`config.mk`:
```
export PLATFORM = ihp-sg13g2
export DESIGN_NAME = mc_control
export DESIGN_NICKNAME = d
export VERILOG_FILES = /design/src/rtl/mc_control.sv
export SDC_FILE = /design/constraint.sdc
export NUM_CORES = 1
export LEC_CHECK = 0
export BUFFER_PORTS_ARGS = -buffer_cell sg13g2_buf_2
export CORE_UTILIZATION = 47
export DETAILED_ROUTE_END_ITERATION = 7
export PLACE_DENSITY = 0.78
export SYNTH_ARGS = -nofsm -noshare
export SYNTH_HDL_FRONTEND = slang
export SYNTH_SLANG_ARGS = --single-unit
```
`constraint.sdc`:
```
create_clock -name clk -period 1.2 [get_ports clk]
set_input_delay 0.12 -clock clk [delete_from_list [all_inputs] [get_ports clk]]
set_output_delay 0.12 -clock clk [all_outputs]
set_load 0.02 [all_outputs]
```
`src/rtl/mc_control.sv`:
```
// mc_control: multi-cycle MIPS main controller sequencing FETCH/DECODE/EXE/MEM/WB.
// Define MC_BGEZAL_EN to decode bgezal (op 000001, rt 10001); otherwise that opcode is illegal.
module mc_control #(
  parameter int CNT_W = 32
) (
  input  logic             clk,
  input  logic             reset,
  input  logic [5:0]       op,
  input  logic [5:0]       funct,
  input  logic [4:0]       rt,
  input  logic             zero,
  input  logic             gez,
  input  logic             dmem_ready,
  output logic             PCWrite,
  output logic             IRWrite,
  output logic             RegWrite,
  output logic             MemWrite,
  output logic             dmem_req,
  output logic [1:0]       RegDst,
  output logic             ALUSrc,
  output logic [1:0]       MemtoReg,
  output logic [2:0]       ALUOp,
  output logic [1:0]       EXTOp,
  output logic [1:0]       NPCOp,
  output logic [2:0]       state,
  output logic             illegal,
  output logic             instr_done,
  output logic [CNT_W-1:0] instr_cnt
);

  typedef enum logic [2:0] {
    S_FETCH  = 3'b000,
    S_DECODE = 3'b001,
    S_EXE    = 3'b010,
    S_MEM    = 3'b011,
    S_WB     = 3'b100
  } state_t;

  typedef enum logic [3:0] {
    I_ILL, I_ADDU, I_SUBU, I_JR, I_ORI, I_LUI, I_LW, I_SW,
    I_BEQ, I_BNE, I_J, I_JAL, I_BGEZAL
  } instr_t;

  localparam logic [CNT_W-1:0] CNT_ONE = {{(CNT_W-1){1'b0}}, 1'b1};

  state_t           state_reg, state_next;
  instr_t           instr;
  logic [CNT_W-1:0] cnt_reg;
  logic             bgezal_hit;
  logic             gez_taken;

`ifdef MC_BGEZAL_EN
  assign bgezal_hit = (op == 6'b000001) && (rt == 5'b10001);
  assign gez_taken  = gez;
`else
  logic unused_bgezal;
  assign unused_bgezal = ^{rt, gez};
  assign bgezal_hit    = 1'b0;
  assign gez_taken     = 1'b0;
`endif

  // op/funct are only meaningful from DECODE onward; FETCH ignores the decode.
  always_comb begin
    instr = I_ILL;
    case (op)
      6'b000000: begin
        case (funct)
          6'b100001: instr = I_ADDU;
          6'b100011: instr = I_SUBU;
          6'b001000: instr = I_JR;
          default:   instr = I_ILL;
        endcase
      end
      6'b001101: instr = I_ORI;
      6'b001111: instr = I_LUI;
      6'b100011: instr = I_LW;
      6'b101011: instr = I_SW;
      6'b000100: instr = I_BEQ;
      6'b000101: instr = I_BNE;
      6'b000010: instr = I_J;
      6'b000011: instr = I_JAL;
      6'b000001: instr = bgezal_hit ? I_BGEZAL : I_ILL;
      default:   instr = I_ILL;
    endcase
  end

  always_comb begin
    state_next = state_reg;
    PCWrite    = 1'b0;
    IRWrite    = 1'b0;
    RegWrite   = 1'b0;
    MemWrite   = 1'b0;
    dmem_req   = 1'b0;
    RegDst     = 2'b00;
    ALUSrc     = 1'b0;
    MemtoReg   = 2'b00;
    ALUOp      = 3'b000;
    EXTOp      = 2'b00;
    NPCOp      = 2'b00;
    illegal    = 1'b0;
    instr_done = 1'b0;

    case (state_reg)
      S_FETCH: begin
        IRWrite    = 1'b1;
        PCWrite    = 1'b1;
        state_next = S_DECODE;
      end

      S_DECODE: begin
        case (instr)
          I_J: begin
            PCWrite    = 1'b1;
            NPCOp      = 2'b10;
            instr_done = 1'b1;
            state_next = S_FETCH;
          end
          I_JR: begin
            PCWrite    = 1'b1;
            NPCOp      = 2'b11;
            instr_done = 1'b1;
            state_next = S_FETCH;
          end
          I_JAL: begin
            PCWrite    = 1'b1;
            NPCOp      = 2'b10;
            state_next = S_WB;
          end
          I_ILL: begin
            illegal    = 1'b1;
            state_next = S_FETCH;
          end
          default: state_next = S_EXE;
        endcase
      end

      S_EXE: begin
        case (instr)
          I_ADDU: state_next = S_WB;
          I_SUBU: begin
            ALUOp      = 3'b001;
            state_next = S_WB;
          end
          I_ORI: begin
            ALUOp      = 3'b010;
            ALUSrc     = 1'b1;
            state_next = S_WB;
          end
          I_LUI: begin
            ALUOp      = 3'b011;
            ALUSrc     = 1'b1;
            EXTOp      = 2'b10;
            state_next = S_WB;
          end
          I_LW, I_SW: begin
            ALUSrc     = 1'b1;
            EXTOp      = 2'b01;
            state_next = S_MEM;
          end
          // Branch target uses the sign-extended offset; the ALU subtract yields zero.
          I_BEQ, I_BNE: begin
            ALUOp      = 3'b001;
            EXTOp      = 2'b01;
            NPCOp      = 2'b01;
            PCWrite    = (instr == I_BEQ) ? zero : !zero;
            instr_done = 1'b1;
            state_next = S_FETCH;
          end
          I_BGEZAL: begin
            EXTOp = 2'b01;
            NPCOp = 2'b01;
            if (gez_taken) begin
              PCWrite    = 1'b1;
              state_next = S_WB;
            end else begin
              instr_done = 1'b1;
              state_next = S_FETCH;
            end
          end
          default: state_next = S_FETCH;
        endcase
      end

      S_MEM: begin
        dmem_req = 1'b1;
        ALUSrc   = 1'b1;
        EXTOp    = 2'b01;
        MemWrite = (instr == I_SW);
        if (dmem_ready) begin
          if (instr == I_SW) begin
            instr_done = 1'b1;
            state_next = S_FETCH;
          end else begin
            state_next = S_WB;
          end
        end
      end

      S_WB: begin
        RegWrite   = 1'b1;
        instr_done = 1'b1;
        state_next = S_FETCH;
        case (instr)
          I_ADDU, I_SUBU: RegDst = 2'b01;
          I_LW:           MemtoReg = 2'b01;
          I_JAL, I_BGEZAL: begin
            RegDst   = 2'b10;
            MemtoReg = 2'b10;
          end
          default: RegDst = 2'b00;
        endcase
      end

      default: state_next = S_FETCH;
    endcase

    // Reset masks every output combinationally so an in-flight access drops at once.
    if (!reset) begin
      PCWrite    = 1'b0;
      IRWrite    = 1'b0;
      RegWrite   = 1'b0;
      MemWrite   = 1'b0;
      dmem_req   = 1'b0;
      RegDst     = 2'b00;
      ALUSrc     = 1'b0;
      MemtoReg   = 2'b00;
      ALUOp      = 3'b000;
      EXTOp      = 2'b00;
      NPCOp      = 2'b00;
      illegal    = 1'b0;
      instr_done = 1'b0;
    end
  end

  always_ff @(posedge clk or negedge reset) begin
    if (!reset) begin
      state_reg <= S_FETCH;
      cnt_reg   <= '0;
    end else begin
      state_reg <= state_next;
      if (instr_done) begin
        cnt_reg <= cnt_reg + CNT_ONE;
      end
    end
  end

  assign state     = state_reg;
  assign instr_cnt = cnt_reg;

endmodule

```
Word-level counts from Yosys, hierarchy flattened --
Cells that the tools add are included.
Word-level totals: bits in registers 35, input port bits 22
Cells by class: add/subtract/negate cells 1, equal/unequal tests 28, mux-type cells 48, reduce and logical (&&, ||, !) cells 17
Operator list (number):
- $pmux W4 S9 | 1
- $add A32 B1 Y32 const B | 1
- $eq A6 B6 Y1 const B | 4
- $pmux W2 S2 | 6
- $mux W1 | 23
- $eq A4 B4 Y1 const B | 5
- $eq A6 B4 Y1 const B | 3
- $eq A4 B3 Y1 const B | 4
- $mux W2 | 7
- $eq A6 B2 Y1 const B | 2
- $eq A6 B3 Y1 const B | 2
- $pmux W2 S3 | 2
- $pmux W3 S2 | 2
- $pmux W3 S4 | 1
- $reduce_or A2 Y1 | 6
- $reduce_or A3 Y1 | 4
- $mux W3 | 3
- $eq A4 B2 Y1 const B | 2
- $reduce_or A4 Y1 | 2
- $eq A3 B2 Y1 const B | 2
- $logic_not A6 Y1 | 1
- $reduce_or A5 Y1 | 1
- $eq A4 B1 Y1 const B | 1
- $logic_not A4 Y1 | 1
- 8 further kinds | 8

Logic depth before layout (Yosys ltp) --
Gate-level depths: netlist of the first run.
depth in word-level cells 8, depth in mapped cells 10, gate-level depth less buffers 8

Least setup slack after synthesis of the first run --
No wires, ideal clock.
path kind register to register, start point register state_reg[1], in the netlist state[1], end point register cnt_reg[3], in the netlist instr_cnt[3], library setup time 0.125 ns, arrival 1.475 ns, required time 1.075 ns, path slack -0.400 ns, cell stages (with the launch flop) 10, buffers on the path 1, period minus slack after synthesis 1.600 ns, cell sequence dfrbpq_1 -> nor2b_2 -> and3_1 -> and3_1 -> a221oi_1 -> and2_1 -> buf_8 -> inv_8 -> nand4_1 -> xnor2_1
On the way: word-level cells in the longest chain between the ends 3, elaborated cells between the ends (all ways) 6, those cells by class 4 x eq/ne; 2 x mux
RTL lines:
- from (decl) | RTL line 46 | state_t state_reg, state_next;
- from (signal assigned) | RTL line 240 | state_reg <= state_next;
- $eq A3 B3 Y1 (tied with other cells) | RTL line 103 | case (state_reg)
- $pmux W1 S4 (*) | RTL line 103
- $mux W1 (*) | RTL line 218 | if (!reset) begin
- via instr_done | RTL line 27 | output logic instr_done,
- to (signal assigned) | RTL line 242 | cnt_reg <= cnt_reg + CNT_ONE;
- to (decl) | RTL line 48 | logic [CNT_W-1:0] cnt_reg;
Mark *: on every way through the listed nets, which the timed path passes. The rest lies on a longest branch. A chain may end at the register's enable or synchronous reset.

Worst setup path after layout of the first run --
start point register state_reg[1], in the netlist state[1], end point register cnt_reg[2], in the netlist instr_cnt[2]
On the way: word-level cells in the longest chain between the ends 3, elaborated cells between the ends (all ways) 6, those cells by class 4 x eq/ne; 2 x mux
RTL lines (RTL line):
- $eq A3 B3 Y1 (tied with other cells) | 103
- $pmux W1 S4 (*) | 103
- $mux W1 (*) | 218
Mark *: on every way between the ends. The rest lies on a longest branch, timed or not.

==> results.json, run 1 <==
{
  "run_status": "finished with violations",
  "violations": "setup timing",
  "cts-root-buf": "buf_4",
  "post-route-period-util_pct": 120,
  "die-area_mm2": 0.0157,
  "synth-simple-area-share_pct": 31.8,
  "portBuffers": 68,
  "worstMarginPinSlew_ns": 0.199,
  "path_max_fanout": 7,
  "nets": 460,
  "dp_hpwl_mm": 7.13,
  "clock_sink_count": 35,
  "relSlewSlack_pct": 92.1,
  "finClkSkew_ns": 0.00508,
  "path_clk_slew_ns": 0.04,
  "yosysUniqueCellTypes": 33,
  "syn_nets": 259,
  "stdcell_area_mm2": 0.00614,
  "min_path_type": "in -> reg",
  "antenna_left": 0,
  "mostFrequentLayoutCell": "buf_1",
  "netlist_area_mm2": 0.00384,
  "final_util_pct": 78.7,
  "synth_seq_area_share_pct": 44.7,
  "ir_drop_v": 0.00473,
  "grt_pass1_wl_mm": 14.4,
  "num_rows": 23,
  "avgSynthCellArea_um2": 16.2,
  "grt_pass1_vias": 2260,
  "synthXorXnorAreaFrac_pct": 12.9,
  "num_vias": 2447,
  "synth_comb_area_leader": "simple AND/OR/NAND/NOR gates",
  "grt_max_degree": 9,
  "drv_fanout": 0,
  "drt_iter0_markers": 160,
  "core_area_mm2": 0.00780,
  "synthFlopType": "dfrbpq_1",
  "grt_antenna_before_repair": 0,
  "tns_ns": -5.81,
  "drt-metal2-wl_mm": 5.85,
  "period_minus_slack_ns": 1.45,
  "most-common-layout-cells": "98 x buf_1, 77 x buf_2, 32 x dfrbpq_1, 29 x xnor2_1, 17 x nand3_1",
  "hold_viol_final": 0,
  "highest-signal-layer": "Metal5",
  "vias_per_cell": 5.55,
  "place_area_mm2": 0.00513,
  "criticalPathCategory": "reg -> reg",
  "post_synth_mux_area_share_pct": 0.473,
  "drv_cap": 0,
  "routed_wirelength_mm": 10.3,
  "synth-compound-area-share_pct": 5.77,
  "fmax_mhz": 692,
  "path_common_cell": "and3_2",
  "initial_core_util_pct": 49.2,
  "place_ws_ns": -0.264,
  "wl_per_cell_um": 23.3,
  "required_ns": 1.29,
  "setup-violations-final": 43,
  "grt_overflow_total": 0,
  "path_cells": "nor2b_2, and3_2, and3_2, a221oi_1, and2_2, inv_8, buf_2, buf_16, nand3_1, xnor2_1",
  "die_h_um": 125,
  "ys_ff_latch": 35,
  "cts_buffers": 9,
  "boundaryPins": 76,
  "syn_to_final_growth_pct": 60.0,
  "syn-instance-count": 237,
  "cpMaxStageDelayCell": "dfrbpq_2",
  "largest_register_ffs": 32,
  "hold_buffers": 0,
  "slew_viol_final": 0,
  "drc_errors": 0,
  "gp_congestion": 0.547,
  "arrival_ns": 1.54,
  "clock_path_buffers": 2,
  "worstSetupEndpointType": "flop",
  "p_leak_nw": 156,
  "n_antenna_cell": 0,
  "yosysWarningCount": 1,
  "cpPeakStageDelay_ns": 0.20,
  "dr_wl_metal3_mm": 3.91,
  "fp.dieW_um": 125,
  "h-tree-depth": 3,
  "nWellTaps": 0,
  "dr_wl_metal4_um": 494,
  "clock_latency_ns": 0.22,
  "drive_gt1_share_pct": 36.7,
  "firstDrtPassIters": 4,
  "start_kind": "flop",
  "setup_slack_ns": -0.245,
  "rsz0062_at_grt": "yes",
  "p_per_area_mw_per_mm2": 461,
  "cts_tree": "built",
  "grt_use_total_pct": 8.13
}
logic make-up after synthesis:
| family | after synthesis |
|---|---|
| AND/OR/NAND/NOR | 129 |
| flip-flops | 35 |
| XOR/XNOR | 34 |
| AO/OA/AOI/OAI | 22 |
| buffers and inverters | 15 |
| multiplexers | 1 |
| other | 1 |
synthesized netlist by cell type (3+ instances only):
cell	instances	area [µm²]
nand3b_1	3	38.1
and4_1	3	43.5
buf_8	3	70.8
or2_1	3	27.2
nand4_1	8	87.1
nor3_1	7	63.5
buf_1	3	21.8
and3_1	3	38.1
nor4_1	4	43.5
nand3_1	17	154
a22oi_1	3	32.5
o21ai_1	7	63.5
a21oi_1	9	81.6
nor2b_1	11	99.8
inv_1	7	38.1
xnor2_1	29	421
nor4_2	3	65.3
nand2_1	25	181
dfrbpq_1	35	1710
xor2_1	5	72.6
nand2b_1	14	127
nor2_1	14	102
and2_1	8	72.6
final cells by class:
cell class / instances / area [µm²]
inverter: 8 / 58.1
tie: 1 / 7.26
sequential: 35 / 1720
fill: 334 / 1660
clock buffer: 9 / 131
timing repair buffer: 197 / 2050
clock inverter: 5 / 27.2
multi-input combinational: 186 / 2150
routing by layer:
layer   vias to the layer above  global-route usage [%]
Metal5                        -                       0
Metal4                        2                       0
Metal3                       88                    11.5
Metal2                     1112                    22.5
Metal1                     1245                       -
critical path: cells and delay by family (launching register included):
family | cells | cell delay (ns)
DFF | 1 | 0.20
xor gates and xnor gates | 1 | 0.12
AOI/OAI and AO/OA | 1 | 0.11
and+or+nand+nor | 5 | 0.69
buffers and inverters | 3 | 0.20
report_power, final:
part           switching, mW  internal (mW)
combinational          0.321          0.285
clock                  0.268          0.287
sequential            0.0223           1.65
total                  0.611           2.22
repair_timing:
item,4_1_cts,5_1_grt
setup endpoints to repair,40,46
setup buffers,13,21
pin swaps,20,21
resized for setup,35,54
metrics by stage:
step	instances	total power, mW	hold slack (ns)
3_5_place_dp	398	2.17	0.271
6_report	441	2.83	0.234
3_3_place_gp	398	2.15	0.273
4_1_cts	425	2.75	0.221
2_1_floorplan	237	1.94	0.217
5_1_grt	441	2.94	0.248
worst paths after layout:
kind	startpoint	end	slack, ns	cells after the start
hold reg to reg	instr_cnt[31]	instr_cnt[31]	0.28	1
max in group asynchronous	reset	instr_cnt[4]	0.42	4
setup reg to reg	state[1]	instr_cnt[2]	-0.25	10
setup / recovery	state[1]	instr_cnt[2]	-0.25	10
hold / removal	dmem_ready	state[2]	0.23	5
min in group asynchronous	reset	state[1]	0.24	2
No activity file was read; power rests on OpenSTA's default activity.
==> run 2, diff against run 1 <==
--- a/config.mk
+++ b/config.mk
@@ -9,6 +9,7 @@
 export CORE_UTILIZATION = 47
 export DETAILED_ROUTE_END_ITERATION = 7
 export PLACE_DENSITY = 0.78
+export SKIP_CTS_REPAIR_TIMING = 1
 export SYNTH_ARGS = -nofsm -noshare
 export SYNTH_HDL_FRONTEND = slang
 export SYNTH_SLANG_ARGS = --single-unit
==> run 2 against run 1 <==
  * Total power fell by 1.7%
  * Register-to-register slack got worse by 0.02 ns
  * Largest cell class unchanged
  * Setup slack worse by 0.021 ns
  * Non-clock buffer count decreased by 3
  * The run still ends with setup timing unresolved
  * Worst hold slack got worse by 0.0043 ns
  * Final cell count shrank 0.68%
  * Critical path type unchanged
==> results.json, run 2 (synthesized netlist as in run 1, its figures left out) <==
{
  "run_status": "finished with violations",
  "violations": "setup timing",
  "syn_to_final_growth_pct": 53.6,
  "path_clk_slew_ns": 0.04,
  "place_ws_ns": -0.264,
  "dr_wl_metal3_mm": 3.78,
  "grt_antenna_before_repair": 0,
  "drv_fanout": 0,
  "required_ns": 1.30,
  "worstMarginPinSlew_ns": 0.249,
  "cpMaxStageDelayCell": "and4_2",
  "drt-metal2-wl_mm": 5.50,
  "grt_use_total_pct": 7.62,
  "dp_hpwl_mm": 7.13,
  "finClkSkew_ns": 0.00443,
  "setup_slack_ns": -0.266,
  "vias_per_cell": 5.37,
  "fp.dieW_um": 125,
  "path_cells": "and4_2, nand3_1, nor3_2, nand3_1, a21oi_2, buf_8, buf_1, nand2_2, xnor2_1",
  "drive_gt1_share_pct": 33.6,
  "setup-violations-final": 40,
  "h-tree-depth": 3,
  "firstDrtPassIters": 4,
  "path_max_fanout": 7,
  "hold_viol_final": 0,
  "period_minus_slack_ns": 1.47,
  "antenna_left": 0,
  "nWellTaps": 0,
  "grt_overflow_total": 0,
  "ir_drop_v": 0.00499,
  "drv_cap": 0,
  "slew_viol_final": 0,
  "boundaryPins": 76,
  "post-route-period-util_pct": 122,
  "highest-signal-layer": "Metal5",
  "wl_per_cell_um": 22.0,
  "relSlewSlack_pct": 90.1,
  "n_antenna_cell": 0,
  "largest_register_ffs": 32,
  "cts_buffers": 9,
  "worstSetupEndpointType": "flop",
  "num_rows": 23,
  "min_path_type": "in -> reg",
  "dr_wl_metal4_um": 330,
  "gp_congestion": 0.547,
  "start_kind": "flop",
  "fmax_mhz": 682,
  "grt_max_degree": 9,
  "p_leak_nw": 165,
  "routed_wirelength_mm": 9.63,
  "grt_pass1_vias": 2191,
  "nets": 457,
  "arrival_ns": 1.57,
  "initial_core_util_pct": 49.2,
  "grt_pass1_wl_mm": 13.6,
  "clock_latency_ns": 0.22,
  "num_vias": 2351,
  "p_per_area_mw_per_mm2": 472,
  "portBuffers": 68,
  "core_area_mm2": 0.00780,
  "die-area_mm2": 0.0157,
  "mostFrequentLayoutCell": "buf_1",
  "cts_tree": "built",
  "p_total_mw": 2.78,
  "drc_errors": 0,
  "die_h_um": 125,
  "rsz0062_at_grt": "yes",
  "clock_path_buffers": 2,
  "most-common-layout-cells": "108 x buf_1, 69 x buf_2, 32 x dfrbpq_1, 29 x xnor2_1, 17 x nand3_1",
  "path_common_cell": "nand3_1",
  "clock_sink_count": 35,
  "cpPeakStageDelay_ns": 0.19,
  "cts-root-buf": "buf_4",
  "criticalPathCategory": "reg -> reg",
  "drt_iter0_markers": 132
}
[run 2: power by group]
group	switching (mW)	internal [mW]
registers	0.0221	1.65
logic	0.302	0.252
clock network	0.271	0.287
total	0.596	2.18
[run 2: through the flow]
step | TNS, ns | cell area, µm² | util, % | hold WS, ns | std cells
final | -6.57 | 5890 | 75.5 | 0.230 | 438
after detailed placement | -7.01 | 5130 | 65.8 | 0.271 | 398
after global routing | -9.39 | 5890 | 75.5 | 0.245 | 438
after global placement | -5.05 | 5130 | 65.8 | 0.273 | 398
after CTS | -6.65 | 5290 | 67.8 | 0.221 | 412
after floorplan | -6.27 | 3870 | - | 0.217 | 237
[run 2: path summary, 6_finish.rpt]
path	start	to	slack [ns]	depth (start not counted)
max in group asynchronous	reset	instr_cnt[31]	0.43	4
hold reg to reg	instr_cnt[31]	instr_cnt[31]	0.28	1
min in group asynchronous	reset	state[1]	0.24	2
setup reg to reg	instr_cnt[0]	instr_cnt[20]	-0.27	9
setup / recovery	instr_cnt[0]	instr_cnt[20]	-0.27	9
hold / removal	dmem_ready	state[2]	0.23	5
[run 2: critical path: cells and delay by family, from the launching register on]
family | cells | cell delay, ns
AOI/OAI and AO/OA | 1 | 0.18
and+or+nand+nor | 5 | 0.71
DFF | 1 | 0.18
xor gates and xnor gates | 1 | 0.08
buffers and inverters | 2 | 0.21
[run 2: layout make-up]
type | count | area (µm²)
repair buffers | 194 | 1820
multi-input cells | 186 | 2130
fillers | 348 | 1910
tie cells | 1 | 7.26
flip-flops and latches | 35 | 1720
clock buffers | 9 | 131
inverters | 8 | 58.1
clock inverters | 5 | 27.2
[run 2: routing by layer]
| metal | track usage (%) | vias up |
|---|---|---|
| Metal1 | - | 1241 |
| Metal3 | 11.4 | 60 |
| Metal2 | 20.2 | 1046 |
| Metal4 | 0 | 4 |
| Metal5 | 0 | - |
==> run 3, diff against run 2 <==
--- a/config.mk
+++ b/config.mk
@@ -6,9 +6,8 @@
 export NUM_CORES = 1
 export LEC_CHECK = 0
 export BUFFER_PORTS_ARGS = -buffer_cell sg13g2_buf_2
-export CORE_UTILIZATION = 47
+export CORE_UTILIZATION = 35
 export DETAILED_ROUTE_END_ITERATION = 7
-export PLACE_DENSITY = 0.78
 export SKIP_CTS_REPAIR_TIMING = 1
 export SYNTH_ARGS = -nofsm -noshare
 export SYNTH_HDL_FRONTEND = slang
==> run 3 against run 2 <==
  * Critical path depth increased by 1
  * Non-clock buffer count increased by 6
  * Sequential share of layout area fell by 0.64 points
  * Highest routed layer is now Metal4
  * Fmax increased by 1.2%
  * The flow still finishes with violations (setup timing)
  * Clock power barely moved
  * Global-route usage decreased by 1.3 points
  * Cell area is 2.2% higher
  * Critical path type unchanged
  * Worst hold slack got worse by 0.0044 ns
  * Via count fell by 3.7%
==> results.json, run 3 (synthesized netlist as in run 1, its figures left out) <==
{
  "run_status": "finished with violations",
  "violations": "setup timing",
  "relSlewSlack_pct": 91.4,
  "rr_startpoint": "state[1]",
  "drv_cap": 0,
  "r2r_end": "instr_cnt[24]",
  "die_h_um": 140,
  "fmax_mhz": 690,
  "start_kind": "flop",
  "grt_use_total_pct": 6.31,
  "cpPeakStageDelay_ns": 0.21,
  "clock_sink_count": 35,
  "path_cells": "nor2b_2, and3_2, and3_2, a221oi_1, buf_2, buf_1, a21oi_2, buf_2, nand3_1, xnor2_1",
  "nWellTaps": 0,
  "r2r_setup_slack_ns": -0.25,
  "slew_viol_final": 0,
  "reg2reg_depth": 10,
  "place_ws_ns": -0.294,
  "cts_tree": "built",
  "grt_antenna_before_repair": 0,
  "highest-signal-layer": "Metal4",
  "grt_max_degree": 9,
  "mostFrequentLayoutCell": "buf_1",
  "cts_buffers": 9,
  "vias_per_cell": 5.10,
  "initial_core_util_pct": 36.1,
  "portBuffers": 68,
  "cts-root-buf": "buf_4",
  "rsz0062_at_grt": "yes",
  "dp_hpwl_mm": 7.40,
  "core_area_mm2": 0.0106,
  "largest_register_ffs": 32,
  "ir_drop_v": 0.0120,
  "antenna_left": 0,
  "final_util_pct": 56.7,
  "p_leak_nw": 325,
  "routed_wirelength_mm": 9.65,
  "p_per_area_mw_per_mm2": 467,
  "grt_overflow_total": 0,
  "drt_iter0_markers": 119,
  "worstMarginPinSlew_ns": 0.217,
  "clock_path_buffers": 2,
  "num_rows": 27,
  "grt_pass1_wl_mm": 14.0,
  "worstSetupEndpointType": "flop",
  "period_minus_slack_ns": 1.45,
  "die-area_mm2": 0.0195,
  "dr_wl_metal3_mm": 3.88,
  "min_path_type": "in -> async",
  "required_ns": 1.31,
  "firstDrtPassIters": 4,
  "criticalPathCategory": "reg -> reg",
  "setup_slack_ns": -0.248,
  "h-tree-depth": 3,
  "setup-violations-final": 40,
  "dp.cells": 399,
  "fin_cells": 444,
  "drc_errors": 0,
  "fp.dieW_um": 140,
  "nets": 463,
  "boundaryPins": 76,
  "drt-metal2-wl_mm": 5.59,
  "post-route-period-util_pct": 121,
  "gp_congestion": 0.517,
  "arrival_ns": 1.56,
  "syn_to_final_growth_pct": 57.0,
  "grt_pass1_vias": 2324,
  "stdcell_area_mm2": 0.00603,
  "path_max_fanout": 4,
  "num_vias": 2265,
  "wl_per_cell_um": 21.7,
  "cpMaxStageDelayCell": "dfrbpq_2",
  "dr_wl_metal4_um": 184,
  "p_total_mw": 2.82,
  "most-common-layout-cells": "100 x buf_1, 81 x buf_2, 32 x dfrbpq_1, 29 x xnor2_1, 17 x nand3_1",
  "drive_gt1_share_pct": 36.3,
  "hold_viol_final": 0,
  "drv_fanout": 0,
  "place_area_mm2": 0.00513,
  "n_antenna_cell": 0,
  "clock_latency_ns": 0.22,
  "finClkSkew_ns": 0.00487,
  "path_clk_slew_ns": 0.04,
  "fillers": 614
}
-- run 3: metrics by stage --
stage | hold slack [ns] | TNS, ns
2_1_floorplan | 0.217 | -6.27
3_3_place_gp | 0.281 | -7.48
3_5_place_dp | 0.284 | -9.43
4_1_cts | 0.214 | -8.65
5_1_grt | 0.212 | -9.45
6_report | 0.226 | -5.69
-- run 3: worst max-delay path by stage --
stage / from / end / slack, ns / cells after the start
after CTS: state[1] / instr_done / -0.46 / 8
final: state[1] / instr_cnt[24] / -0.25 / 10
after detailed placement: instr_cnt[8] / instr_cnt[24] / -0.29 / 8
after global placement: instr_cnt[8] / instr_cnt[24] / -0.25 / 8
after global routing: instr_cnt[5] / instr_cnt[30] / -0.34 / 8
after floorplan: state[1] / instr_cnt[3] / -0.28 / 9
-- run 3: area by class of cell --
class | instances | area (µm²) | area share (%)
multi-input combinational | 186 | 2140 | 35.5
timing repair buffer | 200 | 1940 | 32.2
sequential | 35 | 1720 | 28.5
clock buffer | 9 | 131 | 2.17
inverter | 8 | 56.2 | 0.933
clock inverter | 5 | 27.2 | 0.452
tie | 1 | 7.26 | 0.120
-- run 3: report_power, final --
group,switching (mW),internal [mW]
combinational,0.304,0.283
clock,0.272,0.287
sequential,0.0249,1.65
-- run 3: layer usage --
metal	up-vias	track usage [%]
Metal5	-	0
Metal1	1246	-
Metal4	0	0.0719
Metal2	977	16.6
Metal3	42	9.51
-- run 3: critical path: cells and delay by family, from the launching register on --
family                    cells  cell delay, ns
AOI/OAI and AO/OA             2            0.20
DFF                           1            0.21
xor gates and xnor gates      1            0.11
and+or+nand+nor               4            0.50
buffers and inverters         3            0.33
